[src/rtl/bus_arbiter_rr.sv]
// bus_arbiter_rr: shares one synchronous memory read port among NUM_CHANNELS
// requesters using a req/rdy four-phase handshake. The arbiter picks one
// winner per idle cycle, either round-robin or by fixed priority with ch0
// highest. It issues a one-cycle read strobe and captures the memory data
// READ_LATENCY cycles later. If the winning request has been withdrawn by
// then, the captured data is discarded.

module bus_arbiter_rr #(
    parameter int NUM_CHANNELS  = 4,
    parameter int ADDRESS_WIDTH = 8,
    parameter int DATA_WIDTH    = 8,
    parameter int READ_LATENCY  = 1,
    parameter int ROUND_ROBIN   = 1
) (
    input  logic                                 clk,
    input  logic                                 rst_n,
    input  logic [NUM_CHANNELS-1:0]              data_req,
    input  logic [NUM_CHANNELS*ADDRESS_WIDTH-1:0] data_addr,
    output logic [NUM_CHANNELS*DATA_WIDTH-1:0]    data,
    output logic [NUM_CHANNELS-1:0]              data_rdy,
    output logic [ADDRESS_WIDTH-1:0]             mem_data_addr,
    output logic                                 mem_rd_en,
    input  logic [DATA_WIDTH-1:0]                mem_data,
    output logic                                 busy
);

    // Channel index width; a single-bit index is kept even for tiny N.
    localparam int IDX_W = (NUM_CHANNELS > 1) ? $clog2(NUM_CHANNELS) : 1;
    // The latency counter only has to reach READ_LATENCY (at most 4).
    localparam int CNT_W = 3;

    localparam logic [IDX_W-1:0] LAST_IDX = IDX_W'(NUM_CHANNELS - 1);
    localparam logic [CNT_W-1:0] LAT_CNT  = CNT_W'(READ_LATENCY);
    localparam logic [CNT_W-1:0] CNT_ONE  = CNT_W'(1);

    typedef enum logic [0:0] {
        ST_IDLE = 1'b0,
        ST_READ = 1'b1
    } state_e;

    // ------------------------------------------------------------------
    // State and output registers
    // ------------------------------------------------------------------
    state_e                               state_q, state_d;
    logic [CNT_W-1:0]                     cnt_q, cnt_d;
    logic [IDX_W-1:0]                     grant_q, grant_d;
    logic [IDX_W-1:0]                     rr_ptr_q, rr_ptr_d;
    logic [ADDRESS_WIDTH-1:0]             mem_addr_q, mem_addr_d;
    logic                                 mem_rd_en_q, mem_rd_en_d;
    logic                                 busy_q, busy_d;
    logic [NUM_CHANNELS*DATA_WIDTH-1:0]   data_q, data_d;
    logic [NUM_CHANNELS-1:0]              data_rdy_q, data_rdy_d;

    // ------------------------------------------------------------------
    // Arbitration helpers
    // ------------------------------------------------------------------
    logic [NUM_CHANNELS-1:0]              eligible_s;
    logic                                 win_found_s;
    logic [IDX_W-1:0]                     win_idx_s;
    logic [IDX_W-1:0]                     scan_idx_s;
    logic                                 capture_s;

    // Winner selection: a channel is eligible while it requests and has not yet been served.
    always_comb begin
        eligible_s  = data_req & ~data_rdy_q;
        win_found_s = 1'b0;
        win_idx_s   = '0;
        scan_idx_s  = '0;
        if (ROUND_ROBIN != 0) begin
            // Scan starts one past the last winner and wraps, so the first hit is the winner.
            for (int off = 1; off <= NUM_CHANNELS; off++) begin
                scan_idx_s  = IDX_W'((int'(rr_ptr_q) + off) % NUM_CHANNELS);
                win_idx_s   = (!win_found_s && eligible_s[scan_idx_s]) ? scan_idx_s : win_idx_s;
                win_found_s = win_found_s | eligible_s[scan_idx_s];
            end
        end else begin
            // Descending scan: the last hit, which is the lowest eligible index, wins.
            for (int i = NUM_CHANNELS - 1; i >= 0; i--) begin
                win_idx_s = eligible_s[i] ? IDX_W'(i) : win_idx_s;
            end
            win_found_s = |eligible_s;
        end
    end

    // Control FSM next state: grant in IDLE, count out the memory latency in READ.
    always_comb begin
        state_d     = state_q;
        cnt_d       = cnt_q;
        grant_d     = grant_q;
        rr_ptr_d    = rr_ptr_q;
        mem_addr_d  = mem_addr_q;
        mem_rd_en_d = 1'b0;
        capture_s   = 1'b0;
        case (state_q)
            ST_IDLE: begin
                if (win_found_s) begin
                    grant_d     = win_idx_s;
                    rr_ptr_d    = (ROUND_ROBIN != 0) ? win_idx_s : rr_ptr_q;
                    mem_addr_d  = data_addr[int'(win_idx_s)*ADDRESS_WIDTH +: ADDRESS_WIDTH];
                    mem_rd_en_d = 1'b1;
                    cnt_d       = '0;
                    state_d     = ST_READ;
                end else begin
                    state_d     = ST_IDLE;
                end
            end
            ST_READ: begin
                if (cnt_q == LAT_CNT) begin
                    capture_s = 1'b1;
                    cnt_d     = '0;
                    state_d   = ST_IDLE;
                end else begin
                    cnt_d     = cnt_q + CNT_ONE;
                    state_d   = ST_READ;
                end
            end
            default: begin
                cnt_d   = '0;
                state_d = ST_IDLE;
            end
        endcase
        busy_d = (state_d != ST_IDLE);
    end

    // Per-channel data/ready next state: ready drops with the request, capture only if still requested.
    always_comb begin
        data_d     = data_q;
        data_rdy_d = '0;
        for (int i = 0; i < NUM_CHANNELS; i++) begin
            data_d[i*DATA_WIDTH +: DATA_WIDTH] =
                (capture_s && data_req[i] && (grant_q == IDX_W'(i))) ?
                mem_data : data_q[i*DATA_WIDTH +: DATA_WIDTH];
            data_rdy_d[i] = data_req[i] &
                            (data_rdy_q[i] | (capture_s & (grant_q == IDX_W'(i))));
        end
    end

    // Control registers; reset aborts any read in flight and points rr_ptr so ch0 wins first.
    always_ff @(posedge clk or negedge rst_n) begin
        if (!rst_n) begin
            state_q     <= ST_IDLE;
            cnt_q       <= '0;
            grant_q     <= '0;
            rr_ptr_q    <= LAST_IDX;
            mem_addr_q  <= '0;
            mem_rd_en_q <= 1'b0;
            busy_q      <= 1'b0;
        end else begin
            state_q     <= state_d;
            cnt_q       <= cnt_d;
            grant_q     <= grant_d;
            rr_ptr_q    <= rr_ptr_d;
            mem_addr_q  <= mem_addr_d;
            mem_rd_en_q <= mem_rd_en_d;
            busy_q      <= busy_d;
        end
    end

    // Channel data and ready registers.
    always_ff @(posedge clk or negedge rst_n) begin
        if (!rst_n) begin
            data_q     <= '0;
            data_rdy_q <= '0;
        end else begin
            data_q     <= data_d;
            data_rdy_q <= data_rdy_d;
        end
    end

    assign data          = data_q;
    assign data_rdy      = data_rdy_q;
    assign mem_data_addr = mem_addr_q;
    assign mem_rd_en     = mem_rd_en_q;
    assign busy          = busy_q;

endmodule

[config.mk]
export PLATFORM = ihp-sg13g2
export DESIGN_NAME = bus_arbiter_rr
export DESIGN_NICKNAME = d
export VERILOG_FILES = /design/src/rtl/bus_arbiter_rr.sv
export SDC_FILE = /design/constraint.sdc
export NUM_CORES = 1
export LEC_CHECK = 0
export ABC_AREA = 1
export BUFFER_PORTS_ARGS = -buffer_cell sg13g2_buf_2
export CORE_MARGIN = 30
export CORE_UTILIZATION = 55
export DETAILED_ROUTE_END_ITERATION = 16
export PLACE_DENSITY = 0.95
export SYNTH_ARGS = -nofsm -noshare
export SYNTH_HDL_FRONTEND = slang
export SYNTH_SLANG_ARGS = --single-unit
[constraint.sdc]
create_clock -name clk -period 2.3 [get_ports clk]
set_clock_uncertainty 0.2 [all_clocks]
set_input_delay 0.23 -clock clk [delete_from_list [all_inputs] [get_ports clk]]
set_output_delay 0.23 -clock clk [all_outputs]
set_load 0.02 [all_outputs]
==> flow_results.org, run 1 <==
** Layout
- Diodes inserted :: 0
- Fraction of layout cells with a size suffix above 1 :: 25.2%
- Final net count :: 485
- Relative to the synthesized area, the layout overhead comes to 22.9%.
- Fillers :: 404

** Clock tree
- In this run, post-CTS hold repair placed 4 buffers.
- CTS tree :: built
- Clock input transition at the sequential cells of the worst setup and hold paths :: 50 ps
- TritonCTS sink count :: 53
- Post-CTS setup buffers :: 0
- PostCTS Resize Cnt :: 0
- # H-tree levels :: 3
- Number of buffers created by CTS :: 9
- Bufs on Longest Clock Path :: 2
- Clock latency on the worst-skew pair, taken at its later pin, is 230 ps.
- Clock Tree Root :: sg13g2_buf_4

** Synthesis
- The top cell type by area accounts for 54.6% of the synthesized area.
- Count leader, synth :: sg13g2_nand2_1
- Syn Inst Count :: 323
- Unique cell type count in the Yosys netlist :: 20
- Area of the mapped netlist :: 4760 sq um
- Total of flip-flops plus latches after synthesis :: 53
- Commonest register cell after synthesis :: sg13g2_dfrbpq_1
- Number of synthesis warnings :: 1
- Register area share after synthesis :: 54.6%
- Average size of a mapped cell :: 14.7 sq um
- In the synthesized netlist, the cells that appear most often are 69 x sg13g2_nand2_1, 54 x sg13g2_nand3_1, 53 x sg13g2_dfrbpq_1.
- Net count after synthesis :: 369
- After synthesis, the cell types taking the most area are sg13g2_dfrbpq_1 55%, sg13g2_nand2_1 11%, sg13g2_nand3_1 10%, sg13g2_o21ai_1 7.6%, sg13g2_inv_1 5.9%.
- Of all cell types, the one taking the most synthesized area is sg13g2_dfrbpq_1.

** Worst setup path
- The startpoint identified for the worst register-to-register timing path is rr_ptr_q[0].
- R2R setup slack :: 430 ps
- CP startpoint kind :: input pin
- Destination of the worst register-to-register timing path :: mem_data_addr[6]
- Path type of the worst setup path :: in2reg
- The worst register-to-register path has a depth of 13.
- Largest fanout on the critical path :: 8
- Arrival time of data at the critical path endpoint :: 1890 ps
- STA classifies the critical path endpoint as a register.
- Worst EP required :: 2210 ps

** Global routing
- Entering global routing, the biggest net connects 9 pins.
- The number of antenna violations at the first check in global routing was 0.
- Overall global routing resource usage :: 6.39%
- For this run the aggregate overflow at the end of global routing stands at 0.
- The via count of the first global-routing pass is 2526.
- First-pass GRT wire length :: 17.0 mm

** Timing
- Clock period minus worst slack :: 1980 ps
- Hold is met by 31.9 ps.
- Min setup slack post-route :: 320 ps
- In this run the tightest slew margin relative to its limit is 83.2%.
- The max-fanout violation count came to 0.
- The final-report hold violation count was 0.
- Final setup vio count :: 0
- Total Negative Setup Slacks :: 0 ps
- Slew at the pin with the worst max-slew slack :: 422 ps
- Maximum clock frequency :: 505 MHz
- Max Transition Viols Final :: 0
- Tcrit/Tclk final :: 86.1%
- Setup repair after global routing missed its margin :: false

** Placed design
- Once detailed placement completed, the half-perimeter wirelength came to 9.43 mm.
- At the placement stage, the worst setup path has a slack of 465 ps.
- Input/output buffers :: 91
- Routability-driven placement finished with a final weighted congestion of 0.601.

** Drt
- Violation count after the first detailed-route iteration :: 155
- DRC :: 0
- DR vias :: 2530
- Routed wire length :: 11.3 mm
- Wire length per cell :: 25.7 um
- Vias per std cell :: 5.75
- In this run the remaining antenna-violating nets after routing total 0.
- Detailed-router iteration count before antenna repair :: 4

** Job
- Max-cap violations in this run came to 0.

** Run status
- Outcome :: finished clean

** Worst hold path
- Hold Path End :: data[15]
- Worst min-delay path startpoint :: mem_data[7]
- The worst hold path was traced through 3 stages.
- Type of the worst min-delay path :: in2reg

** Die
- Die area :: 23400 sq um
- Starting utilization of the core area :: 56.6%
- For this design the top-level I/O count stands at 92.
- The die is 153 um wide.
- The floorplan has 24 rows.
- The core region is 8400 sq um.
- Number of well taps :: 0
- The die is 153 um tall.

** Power
- Highest ir drop seen on vdd :: 6620 uV
- In this run the static leakage power is 196 nW.
- In this run the power density over the cells is 659 nW/um^2.
## cell type report
cell class | instances | area (sq um) | area share (%)
inverter | 53 | 290 | 4.97
clock inverter | 3 | 16.3 | 0.279
timing repair buffer | 118 | 1060 | 18.1
multi-input combinational | 204 | 1750 | 30.0
clock buffer | 9 | 131 | 2.23
sequential | 53 | 2600 | 44.4
## flip-flops by register name (all words and copies together) (netlist names)
| signal | cells |
|---|---|
| cnt_q | 3 |
| grant_q | 2 |
| rr_ptr_q | 2 |
| mem_data_addr | 8 |
| busy | 1 |
| data_rdy | 4 |
| mem_rd_en | 1 |
| data | 32 |
## critical path, cell delays in order
cell and delay (ps):
sg13g2_dlygate4sd3_1 350, sg13g2_buf_2 90, sg13g2_nand3_1 100, sg13g2_nand2_1 80, sg13g2_nand2_1 110, sg13g2_nand2_2 70
sg13g2_inv_1 60, sg13g2_nand3b_1 70, sg13g2_nand2_2 130, sg13g2_buf_2 150, sg13g2_nor2_2 80, sg13g2_buf_1 170
sg13g2_nand3_1 120, sg13g2_nand3_1 50
## metal layers
| layer | share of wire, % | wire length (um) | GRT usage [%] |
|---|---|---|---|
| Metal5 | 0.018 | 2 | 0 |
| Metal2 | 45 | 5120 | 13.8 |
| Metal3 | 52 | 5850 | 11.8 |
| Metal4 | 3.0 | 344 | 0.153 |
## report_power, final
group,internal (mW),switching [mW]
Combinational,0.567,0.997
Clock,0.148,0.186
Sequential,1.80,0.150
## metrics by stage
stage	utilization, %	power [mW]	cells	instance area (sq um)
3_5_place_dp	67.0	3.53	424	5630
4_1_cts	69.6	3.87	440	5850
2_1_floorplan	-	2.99	323	4760
6_report	69.6	3.85	440	5850
3_3_place_gp	67.0	3.46	424	5630
5_1_grt	69.6	4.09	440	5850
## how the worst max path moves through the flow
stage                            from          endpoint  slack (ps)  cells after the start
after global placement    data_req[2]  mem_data_addr[6]         600                     13
after CTS                 data_req[3]  mem_data_addr[6]         350                     14
final                     data_req[2]  mem_data_addr[6]         320                     14
after detailed placement  data_req[3]  mem_data_addr[6]         460                     13
after floorplan           rr_ptr_q[0]  mem_data_addr[6]         850                     12
after global routing      data_req[2]  mem_data_addr[6]         180                     14
## placed cells by master (no fill, tap or decap), drive strengths merged
master / Yosys / layout
inv: 53 / 56
nand3b: 2 / 2
dfrbpq: 53 / 53
buf: 13 / 123
nor3: 2 / 2
nand2: 75 / 75
nor2: 9 / 9
nand2b: 11 / 11
nand3: 54 / 54
dlygate4sd3: 0 / 4
nand4: 3 / 3
xnor2: 1 / 1
o21ai: 40 / 40
nor2b: 1 / 1
a21o: 1 / 1
a21oi: 5 / 5
## kinds of logic (layout without fill, tap and decap cells)
family                    count (synthesis)  in the layout  share of synthesized area, %
xor gates and xnor gates                  1              1                         0.305
DFF                                      53             53                          54.6
buffers and inverters                    66            183                          8.58
and+or+nand+nor                         157            157                          27.7
AOI/OAI and AO/OA                        46             46                          8.85
Note: power is estimated with default switching activity, not from simulation.
==> run 2: changes to the inputs <==
--- a/config.mk
+++ b/config.mk
@@ -8,9 +8,9 @@
 export ABC_AREA = 1
 export BUFFER_PORTS_ARGS = -buffer_cell sg13g2_buf_2
 export CORE_MARGIN = 30
-export CORE_UTILIZATION = 55
+export CORE_UTILIZATION = 52
 export DETAILED_ROUTE_END_ITERATION = 16
-export PLACE_DENSITY = 0.95
+export PLACE_DENSITY = 0.91
 export SYNTH_ARGS = -nofsm -noshare
 export SYNTH_HDL_FRONTEND = slang
 export SYNTH_SLANG_ARGS = --single-unit
==> constraint.sdc (replaced) <==
create_clock -name clk -period 1.9 [get_ports clk]
set_clock_uncertainty 0.2 [all_clocks]
set_input_delay 0.19 -clock clk [delete_from_list [all_inputs] [get_ports clk]]
set_output_delay 0.19 -clock clk [all_outputs]
set_load 0.02 [all_outputs]
==> run 2 against run 1 <==
  * Via count grew 3.3%
  * Sequential share of layout area shrank 1.3 points
  * Sequential power grew 22%
  * Global-route usage up 0.13 points
  * Clock power grew 22%
  * Count of clock-buffer cells in the layout unchanged
  * Non-clock buffer count grew 14
==> flow_results.org, run 2 (synthesized netlist as in run 1, its figures left out) <==
** Worst setup path
- The buffers plus inverters on the worst setup path was 4 (-1).
- Worst EP required :: 1810 ps (-400 ps)
- The largest individual stage delay along the critical path comes from the cell sg13g2_dlygate4sd3_1.
- The largest stage delay on the critical path was 340 ps (about the same).
- Critical path's top delay family :: simple AND/OR/NAND/NOR gates
- Largest fanout on the critical path :: 8 (unchanged)
- Kind of end point of the critical path :: register
- The data arrival time of the worst path came to 1710 ps (-180 ps).
- The worst setup path is launched from an input pin.
- Path type of the worst setup path :: in2reg
- The critical path goes through dlygate4sd3_1 > buf_2 > nand3_1 > nand2_1 > nand2_1 > nand2_2 > inv_1 > a21oi_1 > nand2_2 > nand2_2 > buf_1 > nand2_1 > nand3_1 > nand3_1.

** Drt
- The iteration-0 DRC count of the detailed router is 143 (-7.7%).
- The per-cell routed wire length came to 26.0 um (+0.90%).
- The first-pass iteration count of the detailed router came to 4 (unchanged).
- Remaining antenna violation count :: 0 (unchanged)
- DR vias :: 2614 (+3.3%)
- The number of vias per cell came to 5.76 (+0.13%).
- DRC :: 0 (unchanged)
- Routed wire length :: 11.8 mm (+4.1%)

** Layout
- The flip-flop count of the largest register after layout came to 32 (unchanged).
- The number of antenna diodes is 0 (unchanged).
- The number of fill cells came to 460 (+14%).
- The top cell types in the final layout, fill and taps aside, are 92 x sg13g2_buf_2, 69 x sg13g2_nand2_1, 55 x sg13g2_inv_1.
- Post-layout util :: 67.1% (-2.4 points)
- Commonest non-fill, non-tap cell in the layout :: sg13g2_buf_2
- From synthesis to final layout, the design area changed by 26.7%.
- The number of nets in the layout is 499 (+2.9%).
- The share of final-layout standard cells stronger than drive strength 1 came to 24.4% (-0.78 points).

** Clock tree
- Clock Tree Root :: sg13g2_buf_4
- TritonCTS built the clock tree.
- Post-CTS setup buffers :: 0 (unchanged)
- The clock latency reported for the late side of the worst-skew pair came to 240 ps (about the same).
- The clock edge transition at the registers on the reported setup and hold paths was 50 ps (about the same).
- Bufs on Longest Clock Path :: 2 (unchanged)
- TritonCTS sink count :: 53 (unchanged)
- The total number of H-tree levels came to 3 (unchanged).
- Number of buffers created by CTS :: 9 (unchanged)

** Die
- The effective utilization at floorplan is 53.0% (-3.6 points).
- The number of placement rows is 25 (+4.2%).
- Number of well taps :: 0 (unchanged)
- The width of the die came to 156 um (+1.7%).
- Std-Cell Core Area :: 8980 sq um (+6.9%)
- Die area :: 24200 sq um (+3.5%)
- The number of I/O pins was 92 (unchanged).
- The height of the die is 156 um (+1.7%).

** Global routing
- The final global-route overflow total was 0 (unchanged).
- Overall global routing resource usage :: 6.52% (+0.13 points)
- The number of antenna violations at the first check in global routing was 0 (unchanged).
- Maximum number of pins on one net before global-route repair :: 9 (unchanged)
- Number of global-route vias before repair :: 2641 (+4.6%)
- The first-pass GRT wire length came to 17.4 mm (+2.8%).

** Timing
- Derived from the worst setup path, the maximum achievable clock frequency is 556 MHz.
- The worst hold slack across all endpoints was 16.3 ps (-15.6 ps).
- The pin slew with the least headroom to its limit is 340 ps (-82.3 ps).
- The total negative setup slack is 0 ps (unchanged).
- Setup repair after global routing left no endpoint under its margin.
- The number of slew-limit violations in the final report came to 0 (unchanged).
- The headroom to the max-slew limit is 86.4% (+3.3 points).
- Pins over their fanout limit :: 0 (unchanged)
- Final setup vio count :: 0 (unchanged)
- The final-report hold violation count came to 0 (unchanged).
- Min setup slack post-route :: 101 ps (-219 ps)
- The worst path needs 1800 ps of the cycle, external delays included.
- Tcrit/Tclk final :: 94.7%

** Power
- Power Density :: 777 nW/um^2 (+18%)
- Leakage power figure :: 218 nW (+11%)
- Highest ir drop seen on vdd :: 9670 uV (+46%)

** Placed design
- The count of buffers inserted at the top-level ports was 91 (unchanged).
- The post-placement worst setup slack came to 213 ps (-252 ps).
- Post-DP HPWL :: 9.66 mm (+2.4%)
- Global placer's final weighted congestion :: 0.588 (-2.0%)

** Job
- Number of violations of the max-capacitance limit :: 0 (unchanged)

** Run status
- Outcome :: finished clean

** Worst hold path
- The min-delay analysis places its worst path in the category in2reg.
## run 2: path summary, 6_finish.rpt
check                               from               end  slack [ps]  cells past startpoint
max                          data_req[1]  mem_data_addr[2]         100                     14
min reg2reg                     data[23]          data[23]          90                      2
min                        data_addr[19]  mem_data_addr[3]          20                      4
max in group asynchronous          rst_n          data[21]         620                      4
max reg2reg                  rr_ptr_q[0]  mem_data_addr[2]         160                     13
min in group asynchronous          rst_n        grant_q[1]         350                      2
## run 2: worst reg2reg max path: stages (launching register included)
cell and delay, ps:
sg13g2_dfrbpq_1 280, sg13g2_inv_2 100, sg13g2_nand3_1 50, sg13g2_nand2_1 80, sg13g2_nand2_1 60, sg13g2_nand2_1 90, sg13g2_nor2_2 110, sg13g2_nand3_1 110
sg13g2_nand2_2 90, sg13g2_nand2_2 80, sg13g2_buf_1 150, sg13g2_nand2_1 60, sg13g2_nand3_1 100, sg13g2_nand3_1 70
## run 2: what timing repair did
item,CTS,global route
hold buffers,13,0
endpoints found under the setup margin,0,3
hold endpoints to repair,29,0
gates resized for setup,0,1
## run 2: layout make-up
type                    instances  area (sq um)  area share [%]
clock buffers                   9           131            2.17
multi-input cells             204          1750            29.1
inverters                      53           290            4.81
repair buffers                132          1240            20.6
clock inverters                 3          16.3           0.271
flip-flops and latches         53          2600            43.1
## run 2: per-stage QoR
stage	instance area, sq um	instances	power, mW
floorplan	4760	323	3.62
global placement	5670	429	4.19
detailed placement	5670	429	4.28
CTS	6030	454	4.70
global route	6030	454	4.97
finish	6030	454	4.69
## run 2: where the power goes
group	switching, mW	internal [mW]	total [mW]
combinational	1.21	0.697	1.91
sequential	0.191	2.18	2.37
clock	0.229	0.179	0.409
## run 2: metal layers
layer / routed length, um / part of all wire (%) / GRT usage (%)
Metal5: 0 / 0 / 0
Metal4: 356 / 3.0 / 0.131
Metal3: 5750 / 49 / 11.0
Metal2: 5670 / 48 / 15.4
